### src/rtl/serial_pkg.sv
// Shared types and helpers for the serial receive path.
// Holds the FSM state set, payload width and half-bit helper.
package serial_pkg;
   localparam int DATA_BITS = 8;

   typedef enum logic [2:0] {
      IDLE  = 3'd0,
      START = 3'd1,
      DATA  = 3'd2,
      STOP  = 3'd3,
      BREAK = 3'd4
   } rx_state_t;

   function automatic int half_bit(input int cpb);
      return cpb / 2;
   endfunction
endpackage

### src/rtl/serial_rxd_if.sv
// Receiver-to-CPU bus: serial line in, byte plus ready/ack handshake out.
// The receiver uses the slave modport; the consumer side uses master.
interface serial_rxd_if;
   import serial_pkg::*;

   logic                 serialIn;
   logic                 rdAck;
   logic [DATA_BITS-1:0] out;
   logic                 RxRdy;
   logic                 frameErr;
   logic                 overrun;

   modport slave  (input  serialIn, rdAck, output out, RxRdy, frameErr, overrun);
   modport master (output serialIn, rdAck, input  out, RxRdy, frameErr, overrun);
endinterface

### src/rtl/serial_sync.sv
// Two-flop synchroniser for an asynchronous, idle-high input.
// Resets to 1 so a quiet line never looks like a start bit.
module serial_sync (
   input  logic clk,
   input  logic reset,
   input  logic d_i,
   output logic q_o
);
   logic [1:0] ff_q;

   always_ff @(posedge clk or posedge reset) begin
      if (reset) ff_q <= 2'b11;
      else       ff_q <= {ff_q[0], d_i};
   end

   assign q_o = ff_q[1];
endmodule

### src/rtl/serial_rxd.sv
// UART receiver, 8N1, LSB first, single mid-bit sample per bit.
// Delivers bytes over a ready/ack handshake with framing-error and overrun flags.
module serial_rxd
   import serial_pkg::*;
#(
   parameter int CLKS_PER_BIT = 4
) (
   input  logic         clk,
   input  logic         reset,
   serial_rxd_if.slave  bus
);
   localparam int HALF = half_bit(CLKS_PER_BIT);
   localparam int CW   = $clog2(CLKS_PER_BIT);
   localparam logic [CW-1:0] HALF_LAST = CW'(HALF - 1);
   localparam logic [CW-1:0] BIT_LAST  = CW'(CLKS_PER_BIT - 1);

   localparam logic [2:0] S_IDLE  = IDLE;
   localparam logic [2:0] S_START = START;
   localparam logic [2:0] S_DATA  = DATA;
   localparam logic [2:0] S_STOP  = STOP;
   localparam logic [2:0] S_BREAK = BREAK;

   logic                 rx_s;
   logic [2:0]           state_q, state_d;
   logic [CW-1:0]        cnt_q, cnt_d;
   logic [2:0]           bit_q, bit_d;
   logic [DATA_BITS-1:0] shift_q, shift_d;
   logic [DATA_BITS-1:0] out_q, out_d;
   logic                 rdy_q, rdy_d;
   logic                 ovr_q, ovr_d;
   logic                 ferr_q, ferr_d;
   logic                 good_stop;

   serial_sync u_sync (
      .clk   (clk),
      .reset (reset),
      .d_i   (bus.serialIn),
      .q_o   (rx_s)
   );

   always_comb begin
      state_d   = state_q;
      cnt_d     = cnt_q;
      bit_d     = bit_q;
      shift_d   = shift_q;
      ferr_d    = 1'b0;
      good_stop = 1'b0;
      case (state_q)
         S_IDLE: begin
            if (!rx_s) begin
               state_d = S_START;
               cnt_d   = '0;
            end
         end
         S_START: begin
            if (cnt_q == HALF_LAST) begin
               cnt_d = '0;
               if (!rx_s) begin
                  state_d = S_DATA;
                  bit_d   = '0;
               end else begin
                  state_d = S_IDLE;
               end
            end else begin
               cnt_d = cnt_q + 1'b1;
            end
         end
         S_DATA: begin
            if (cnt_q == BIT_LAST) begin
               cnt_d   = '0;
               shift_d = {rx_s, shift_q[DATA_BITS-1:1]};
               if (bit_q == 3'd7) begin
                  state_d = S_STOP;
                  bit_d   = '0;
               end else begin
                  bit_d = bit_q + 1'b1;
               end
            end else begin
               cnt_d = cnt_q + 1'b1;
            end
         end
         S_STOP: begin
            if (cnt_q == BIT_LAST) begin
               cnt_d = '0;
               if (rx_s) begin
                  good_stop = 1'b1;
                  state_d   = S_IDLE;
               end else begin
                  ferr_d  = 1'b1;
                  state_d = S_BREAK;
               end
            end else begin
               cnt_d = cnt_q + 1'b1;
            end
         end
         // A line held low after a bad stop must go high before a new start counts.
         S_BREAK: begin
            if (rx_s) state_d = S_IDLE;
         end
         default: state_d = S_IDLE;
      endcase
   end

   // A completing frame takes priority over a same-cycle acknowledge.
   always_comb begin
      out_d = out_q;
      rdy_d = rdy_q;
      ovr_d = ovr_q;
      if (good_stop) begin
         out_d = shift_q;
         rdy_d = 1'b1;
         ovr_d = rdy_q & ~bus.rdAck;
      end else if (bus.rdAck && rdy_q) begin
         rdy_d = 1'b0;
         ovr_d = 1'b0;
      end
   end

   always_ff @(posedge clk or posedge reset) begin
      if (reset) begin
         state_q <= S_IDLE;
         cnt_q   <= '0;
         bit_q   <= '0;
         shift_q <= '0;
         out_q   <= '0;
         rdy_q   <= 1'b0;
         ovr_q   <= 1'b0;
         ferr_q  <= 1'b0;
      end else begin
         state_q <= state_d;
         cnt_q   <= cnt_d;
         bit_q   <= bit_d;
         shift_q <= shift_d;
         out_q   <= out_d;
         rdy_q   <= rdy_d;
         ovr_q   <= ovr_d;
         ferr_q  <= ferr_d;
      end
   end

   assign bus.out      = out_q;
   assign bus.RxRdy    = rdy_q;
   assign bus.overrun  = ovr_q;
   assign bus.frameErr = ferr_q;
endmodule

### src/flat_wrapper.sv
// flat-port wrapper written by rule: the top's interface ports become plain ports
module serial_rxd_flat import serial_pkg::*;
#(
   parameter int CLKS_PER_BIT = 4
)
  (clk, reset, bus_serialIn, bus_rdAck, bus_out, bus_RxRdy, bus_frameErr, bus_overrun);
  serial_rxd_if bus_i ();
  input  logic clk;
  input  logic reset;
  input wire logic [$bits(bus_i.serialIn)-1:0] bus_serialIn;
  input wire logic [$bits(bus_i.rdAck)-1:0] bus_rdAck;
  output wire logic [$bits(bus_i.out)-1:0] bus_out;
  output wire logic [$bits(bus_i.RxRdy)-1:0] bus_RxRdy;
  output wire logic [$bits(bus_i.frameErr)-1:0] bus_frameErr;
  output wire logic [$bits(bus_i.overrun)-1:0] bus_overrun;
  assign bus_i.serialIn = bus_serialIn;
  assign bus_i.rdAck = bus_rdAck;
  assign bus_out = bus_i.out;
  assign bus_RxRdy = bus_i.RxRdy;
  assign bus_frameErr = bus_i.frameErr;
  assign bus_overrun = bus_i.overrun;
  serial_rxd #(.CLKS_PER_BIT(CLKS_PER_BIT)) u_core (.clk(clk), .reset(reset), .bus(bus_i));
endmodule
### config.mk
export PLATFORM = ihp-sg13g2
export DESIGN_NAME = serial_rxd_flat
export DESIGN_NICKNAME = d
export VERILOG_FILES = /design/src/rtl/serial_pkg.sv /design/src/rtl/serial_rxd_if.sv /design/src/rtl/serial_sync.sv /design/src/rtl/serial_rxd.sv /design/src/flat_wrapper.sv
export SDC_FILE = /design/constraint.sdc
export NUM_CORES = 1
export LEC_CHECK = 0
export BUFFER_PORTS_ARGS = -buffer_cell sg13g2_buf_2
export CORE_AREA = 25 25 88 91
export DETAILED_ROUTE_END_ITERATION = 8
export DIE_AREA = 0 0 113 116
export PLACE_DENSITY = 0.79
export SYNTH_ARGS = -nofsm -noshare
export SYNTH_HDL_FRONTEND = slang
export SYNTH_SLANG_ARGS = --single-unit
### constraint.sdc
create_clock -name clk -period 1.9 [get_ports clk]
set_input_delay 0.285 -clock clk [delete_from_list [all_inputs] [get_ports clk]]
set_output_delay 0.285 -clock clk [all_outputs]
set_load 0.01 [all_outputs]
==> results of run 1 <==
==> power by group through the flow <==
stage / Sequential (mW) / Clock [mW] / Combinational, mW
after CTS: 1.09 / 0.240 / 0.283
final: 1.09 / 0.235 / 0.279
after detailed placement: 1.10 / 0 / 0.278
after floorplan: 1.08 / 0 / 0.214
after global routing: 1.10 / 0.265 / 0.312
after global placement: 1.10 / 0 / 0.270
==> layout make-up <==
| cell class | instances | area share |
|---|---|---|
| Timing Repair Buffer | 22 | 0.0737 |
| Multi-Input combinational cell | 64 | 0.313 |
| Clock inverter | 3 | 0.00650 |
| Sequential cell | 29 | 0.566 |
| Inverter | 4 | 0.00867 |
| Clock buffer | 9 | 0.0325 |
==> cells in the mapped netlist <==
master,n,area share
buf_2,1,0.0039
nor4_1,1,0.0047
nor2b_1,2,0.0079
inv_1,4,0.0095
a21oi_1,4,0.016
mux2_1,8,0.063
buf_8,2,0.021
nor2_1,9,0.028
a221oi_1,2,0.013
a21o_1,4,0.022
and2_1,2,0.0079
buf_4,1,0.0063
and4_1,1,0.0063
nand2b_1,4,0.016
nor4_2,1,0.0095
or2_1,2,0.0079
mux2_2,8,0.069
dfrbpq_1,29,0.62
o21ai_1,5,0.020
nand3_1,2,0.0079
nand4_1,1,0.0047
xnor2_1,1,0.0063
and3_1,3,0.017
nand2_1,1,0.0032
nor3_1,3,0.012
==> critical path, stage by stage, from the launching register on <==
cell and delay, ns:
dfrbpq_1 0.25, nand3_1 0.24, nor4_2 0.33, buf_1 0.24, mux2_2 0.21
==> through the flow <==
| stage | hold slack, ns | setup WS, ns | instances | utilization |
|---|---|---|---|---|
| 3_5_place_dp | 0.194 | 0.539 | 119 | 0.602 |
| 2_1_floorplan | 0.184 | 0.907 | 101 | - |
| 3_3_place_gp | 0.187 | 0.593 | 119 | 0.602 |
| 6_report | 0.155 | 0.515 | 131 | 0.626 |
| 4_1_cts | 0.147 | 0.507 | 131 | 0.626 |
| 5_1_grt | 0.129 | 0.365 | 131 | 0.626 |
==> logic make-up (layout without fill, tap and decap cells) <==
family / count (synthesis) / after routing
buffers and inverters: 8 / 38
muxes: 16 / 16
AOI/OAI and AO/OA: 15 / 15
xor gates and xnor gates: 1 / 1
DFF: 29 / 29
and+or+nand+nor: 32 / 32
==> routing by layer <==
| metal | global-route usage | vias to the layer above |
|---|---|---|
| Metal4 | 0 | 0 |
| Metal3 | 0.0566 | 19 |
| Metal1 | - | 439 |
| Metal5 | 0 | - |
| Metal2 | 0.108 | 384 |
==> worst paths after layout <==
check	slack, ns	start	cells after the start	endpoint
worst min-delay path	0.15	bus_serialIn	2	u_core.u_sync.ff_q[0]
worst min register to register	0.21	u_core.u_sync.ff_q[0]	0	u_core.u_sync.ff_q[1]
worst max-delay path	0.52	u_core.cnt_q[1]	4	u_core.bus.out[1]
min in group asynchronous	0.32	reset	2	u_core.shift_q[4]
max in group asynchronous	1.11	reset	4	u_core.u_sync.ff_q[1]
worst max register to register	0.52	u_core.cnt_q[1]	4	u_core.bus.out[1]
==> state kept, by name, summed over array words and instances (netlist names) <==
register	count
u_core.shift_q	8
u_core.bus.RxRdy	1
u_core.bit_q	3
u_core.u_sync.ff_q	2
u_core.bus.out	8
u_core.state_q	3
u_core.cnt_q	2
u_core.bus.overrun	1
u_core.bus.frameErr	1
==> out/qor.yml, run 1 <==
hold_path:
  holdCritPathClass: "input port to flop"
finish:
  antennaDiodeCount: 0
  fin_area_um2: 2510
  most-common-layout-cells: "dfrbpq_1 (29), buf_2 (23), nor2_1 (9)"
  layout_commonest_cell: "dfrbpq_1"
  drive_above_1_share: 0.244
  seq_area_um2: 1420
  fill_cells: 204
  multi_input_area_um2: 786
  area_delta_synth_final_pct: 9.23
  nNetsFinal: 134
drt:
  wl_metal3_mm: 1.43
  wl_mm: 3.43
  viasPerCell: 6.43
  dr_wl_metal4_um: 42
  avgRoutedWirePerCell_um: 26.2
  drc: 0
  drtAntennaViolNets: 0
  drtIter0Drc: 102
  drt_pass1_iterations: 4
  wl_metal2_mm: 1.96
  topRoutingLayerUsed: "Metal4"
  dr_total_vias: 842
sta:
  drv_fanout: 0
  slew_headroom: 0.863
  rsz0062_at_grt: "no"
  hold_viol: 0
  clock_skew_ns: 0.00827
  final-setup-viol-count: 0
  fmaxAchievable_mhz: 722
  timing.final.crit_period_ns: 1.38
  fin_crit_sh: 0.729
  fin_tns_setup_ns: 0
  worst_pin_slew_ns: 0.345
  slew_viol_final: 0
clock_network:
  clockRootBuffer: "buf_2"
  postCtsSetupRepairBufs: 0
  cts_made_buffers: 9
  clockBufferDepth: 2
  cts_sinks: 29
  clk_latency_ns: 0.23
  post_cts_resized: 0
  cts_tree: "built"
  cts_max_level: 3
  hold_buffers: 0
  clkTransAtPathRegs_ns: 0.05
logic_synthesis:
  netlist_area_um2: 2300
  synth_xor_area_frac: 0.00631
  synth-seq-area-share: 0.618
  synth_comb_area_leader: "simple AND/OR/NAND/NOR gates"
  ys_ff_latch: 29
  muxShareOfSynthArea: 0.133
  synthCells: 101
  synth_compound_area_frac: 0.0702
  ys_types: 25
  synth-simple-area-share: 0.133
  ys_warn_count: 1
  synth_nets: 105
  syn_area_per_cell_um2: 22.8
global_route:
  grt_max_degree: 9
  grt_use_total: 0.0398
  grt_pass1_vias: 876
  antenna_found_initial: 0
  grt_pass1_wl_mm: 5.55
  grt_overflow: 0
setup_path:
  crit_arrival_ns: 1.50
  crit_path_end_kind: "flop"
  path_max_fanout: 7
  crit_type: "flop to flop"
  critPathLaunchType: "flop"
  cp.required_ns: 2.01
power_and_ir_drop:
  ir_drop_mv: 8.71
  clkPwrFrac: 0.147
  pwr-share-comb: 0.174
  p_per_area_nw_per_um2: 639
  switching_share: 0.221
  netSwitchingPower_mw: 0.354
  power_frac_seq: 0.679
  total_power_mw: 1.60
  intPower_mw: 1.25
  power_leakage_nw: 107
job:
  maxCapViolCount: 0
placement:
  place_hpwl_mm: 2.57
  dpl_cell_area_um2: 2410
  gp_congestion: 0.508
  portBuffers: 14
die:
  nWellTaps: 0
  fp.dieW_um: 113
  initial_core_util: 0.573
  core_area_um2: 4010
  pin_count: 15
  rows: 17
  die_y_um: 116
  die-area_um2: 13100
run_status:
  outcome: "complete, no violations"
(Power assumes the default switching activity.)
==> run 2: changes to the inputs <==
- CORE_AREA: 25 25 88 91 -> unset
- CORE_MARGIN: unset -> 25
- CORE_UTILIZATION: unset -> 56
- DIE_AREA: 0 0 113 116 -> unset
- PLACE_DENSITY: 0.79 -> 0.76
- clock period: 1.9 -> 1.4 ns (I/O delays scaled with it)
==> out/qor.yml, run 2 (synthesis gave the netlist of run 1 again) <==
run_status:
  outcome: "complete, no violations"
setup_path:
  critPathLaunchType: "flop"
  r2r_start: "u_core.cnt_q[1]"
  path_max_fanout: 8
  crit_type: "flop to flop"
  r2r_cells: 4
  crit_chain: "nand3_1 > nor4_2 > buf_1 > mux2_2"
  worst-path-buf-inv: 1
  cp_slowest_cell: "dfrbpq_1"
  cpLargestDelayFamily: "simple AND/OR/NAND/NOR gates"
  crit_path_end_kind: "flop"
  r2r_end: "u_core.bus.out[4]"
  crit_path_max_incr_delay_ns: 0.25
  r2r_slack_ns: 0.16
  cp.required_ns: 1.51
  crit_arrival_ns: 1.35
drt:
  drtIter0Drc: 72
  wl_mm: 3.14
  viasPerCell: 5.92
  drtAntennaViolNets: 0
  drc: 0
  drt_pass1_iterations: 4
  dr_total_vias: 781
  avgRoutedWirePerCell_um: 23.8
clock_network:
  cts_sinks: 29
  hold_buffers: 0
  clk_latency_ns: 0.23
  clkTransAtPathRegs_ns: 0.05
  cts_made_buffers: 9
  cts_max_level: 3
  cts_tree: "built"
  clockBufferDepth: 2
  post_cts_resized: 0
  postCtsSetupRepairBufs: 0
  clockRootBuffer: "buf_2"
die:
  die-area_um2: 13000
  core_area_um2: 3830
  rows: 16
  nWellTaps: 0
  die_y_um: 114
  pin_count: 15
  fp.dieW_um: 114
  initial_core_util: 0.600
placement:
  portBuffers: 14
  dp_cells: 120
  gp_congestion: 0.507
  place_hpwl_mm: 2.38
global_route:
  grt_overflow: 0
  grt_max_degree: 9
  antenna_found_initial: 0
  grt_pass1_wl_mm: 5.11
  grt_use_total: 0.0377
  grt_pass1_vias: 855
hold_path:
  holdCritPathClass: "input port to flop"
  min_path_cells: 2
  hold-path-endpoint: "u_core.u_sync.ff_q[0]"
  holdCritStartpoint: "bus_serialIn"
sta:
  fin_tns_setup_ns: 0
  fmaxAchievable_mhz: 807
  timing.final.crit_period_ns: 1.24
  final-setup-viol-count: 0
  clock_skew_ns: 0.00924
  slew_headroom: 0.914
  fin_crit_sh: 0.886
  slew_viol_final: 0
  rsz0062_at_grt: "no"
  worst_pin_slew_ns: 0.216
  hold_viol: 0
  drv_fanout: 0
finish:
  antennaDiodeCount: 0
  layout_commonest_cell: "dfrbpq_1"
  area_delta_synth_final_pct: 9.55
  nNetsFinal: 135
  layoutNonFillerInstCount: 132
  drive_above_1_share: 0.242
  most-common-layout-cells: "dfrbpq_1 (29), buf_2 (23), nor2_1 (9), buf_1 (9)"
job:
  maxCapViolCount: 0
power_and_ir_drop:
  power_leakage_nw: 95.8
  p_per_area_nw_per_um2: 855
  total_power_mw: 2.15
  ir_drop_mv: 4.82
## run 2: changes by cell type in the layout (fill, tap and decap cells not counted), sizes merged
cell and change:
buf +1
## run 2: per-stage QoR
step	setup WS [ns]	utilization	hold WS [ns]	cell area [um2]
2_1_floorplan	0.433	-	0.184	2300
3_3_place_gp	0.217	0.632	0.185	2420
3_5_place_dp	0.171	0.632	0.186	2420
4_1_cts	0.153	0.657	0.0804	2520
5_1_grt	0.0456	0.657	0.0594	2520
6_report	0.160	0.657	0.0889	2520
## run 2: how the worst max path moves through the flow
stage / startpoint / to / slack, ns / cells past startpoint
2_1_floorplan: u_core.cnt_q[1] / u_core.bus.out[0] / 0.43 / 4
3_3_place_gp: u_core.cnt_q[1] / u_core.bus.out[6] / 0.22 / 4
3_5_place_dp: u_core.cnt_q[1] / u_core.bus.out[4] / 0.17 / 4
4_1_cts: u_core.cnt_q[1] / u_core.bus.out[6] / 0.15 / 4
5_1_grt: u_core.cnt_q[1] / u_core.bus.out[4] / 0.05 / 4
6_report: u_core.cnt_q[1] / u_core.bus.out[4] / 0.16 / 4
## run 2: report_power, final
group / switching [mW] / internal (mW)
Sequential: 0.106 / 1.37
Clock: 0.179 / 0.132
Combinational: 0.171 / 0.194
Total: 0.457 / 1.70
## run 2: cell type report
cell class | count | area [um2]
Timing Repair Buffer | 23 | 192
Clock inverter | 3 | 16.3
Multi-Input combinational cell | 64 | 786
Sequential cell | 29 | 1420
Inverter | 4 | 21.8
Fill cell | 185 | 1310
Clock buffer | 9 | 81.6
## run 2: worst register-to-register path, delay by kind of cell (launching register included)
kind                   cells  stage delay, ns
buffers and inverters      1            0.24
DFF                        1            0.25
muxes                      1            0.23
and+or+nand+nor            2            0.40
## run 2: routing by layer
| layer | vias to the layer above | global-route usage | routed length (um) |
|---|---|---|---|
| Metal3 | 13 | 0.0574 | 1330 |
| Metal2 | 331 | 0.0982 | 1750 |
| Metal5 | - | 0 | 0 |
| Metal1 | 437 | - | - |
| Metal4 | 0 | 0 | 56 |
==> run 3: changes to the inputs <==
- SKIP_LAST_GASP: unset -> 1
- clock period: 1.4 -> 1.2 ns (I/O delays scaled with it)
==> out/qor.yml, run 3 (synthesis gave the netlist of run 1 again) <==
global_route:
  grt_overflow: 0
  grt.metal4_usage: 0
  grt.busiest_layer: "Metal2"
  grt_max_degree: 9
  grt_use_total: 0.0393
  grt_pass1_wl_mm: 5.19
  use_metal3: 0.0625
  grt_pass1_vias: 844
  use_metal2: 0.0986
  antenna_found_initial: 0
placement:
  portBuffers: 14
  place_hpwl_mm: 2.44
  dpl_cell_area_um2: 2440
  gp_congestion: 0.506
sta:
  hold_viol: 0
  drv_fanout: 0
  slew_headroom: 0.908
  clock_skew_ns: 0.00868
  slew_viol_final: 0
  worst_pin_slew_ns: 0.230
  rsz0062_at_grt: "no"
  fmaxAchievable_mhz: 906
  timing.final.crit_period_ns: 1.10
  fin_crit_sh: 0.920
  final-setup-viol-count: 0
  fin_tns_setup_ns: 0
  whs_ns: 0.0516
die:
  pin_count: 15
  initial_core_util: 0.600
  die-area_um2: 13000
  rows: 16
  core_area_um2: 3830
  nWellTaps: 0
  die_y_um: 114
  fp.dieW_um: 114
hold_path:
  holdCritPathClass: "input port to flop"
  holdCritStartpoint: "bus_serialIn"
clock_network:
  postCtsSetupRepairBufs: 0
  cts_sinks: 29
  clockBufferDepth: 2
  post_cts_resized: 0
  cts_made_buffers: 9
  clkTransAtPathRegs_ns: 0.05
  hold_buffers: 0
  cts_tree: "built"
  clk_latency_ns: 0.23
  clockRootBuffer: "buf_2"
  cts_max_level: 3
drt:
  drt_pass1_iterations: 4
  drtIter0Drc: 41
  wl_metal3_mm: 1.37
  dr_total_vias: 799
  wl_metal2_mm: 1.83
  drc: 0
  avgRoutedWirePerCell_um: 24.2
  wl_mm: 3.27
  viasPerCell: 5.92
  dr_wl_metal4_um: 71
  drtAntennaViolNets: 0
finish:
  most-common-layout-cells: "dfrbpq_1 (29), buf_2 (24), buf_1 (11)"
  nNetsFinal: 138
  drive_above_1_share: 0.244
  area_delta_synth_final_pct: 10.6
  fin_area_um2: 2540
  antennaDiodeCount: 0
  fill_cells: 173
  layout_commonest_cell: "dfrbpq_1"
setup_path:
  crit_path_end_kind: "flop"
  cp.required_ns: 1.32
  crit_arrival_ns: 1.22
  path_max_fanout: 7
  critPathLaunchType: "flop"
  r2r_start: "u_core.cnt_q[1]"
  crit_start: "u_core.cnt_q[1]"
  crit_type: "flop to flop"
run_status:
  outcome: "complete, no violations"
power_and_ir_drop:
  ir_drop_mv: 7.63
  power_leakage_nw: 96.2
  p_per_area_nw_per_um2: 997
job:
  maxCapViolCount: 0
## run 3: cell types whose count changed in the layout (fill, tap and decap cells not counted), sizes merged
cell,before,now
buf,32,35
## run 3: report_power, final
part	switching (mW)	internal (mW)
clock network	0.216	0.154
logic	0.208	0.230
registers	0.127	1.60
total	0.551	1.98
## run 3: per-stage QoR
step | total power, mW | cells | worst slack [ns] | util
floorplan | 2.05 | 101 | 0.233 | -
global placement | 2.17 | 123 | 0.128 | 0.638
detailed placement | 2.19 | 123 | 0.117 | 0.638
CTS | 2.55 | 135 | 0.105 | 0.663
global route | 2.66 | 135 | 0.0108 | 0.663
finish | 2.53 | 135 | 0.0959 | 0.663
## run 3: path summary, 6_finish.rpt
check | end | slack [ns] | cells after the start
setup reg to reg | u_core.bit_q[2] | 0.1 | 6
hold / removal | u_core.u_sync.ff_q[0] | 0.05 | 2
setup / recovery | u_core.bit_q[2] | 0.1 | 6
hold reg to reg | u_core.u_sync.ff_q[1] | 0.20 | 0
max in group asynchronous | u_core.u_sync.ff_q[0] | 0.67 | 3
min in group asynchronous | u_core.shift_q[3] | 0.26 | 2
## run 3: routing by layer
| metal | part of all wire | up-vias |
|---|---|---|
| Metal4 | 0.022 | 0 |
| Metal3 | 0.42 | 16 |
| Metal5 | 0 | - |
| Metal1 | - | 443 |
| Metal2 | 0.56 | 340 |
## run 3: final cells by class
type	instances	area [um2]	area share
Clock buffer	9	81.6	0.0321
Clock inverter	3	16.3	0.00642
Inverter	4	21.8	0.00857
Multi-Input combinational cell	64	786	0.309
Sequential cell	29	1420	0.559
Timing Repair Buffer	26	216	0.0849
## run 3: critical path, cell delays in order (launching register included)
cell and delay (ns):
dfrbpq_1 0.26, nand3_1 0.15, buf_1 0.13, nor2_1 0.08, buf_1 0.17, a21o_1 0.14, a21o_1 0.06
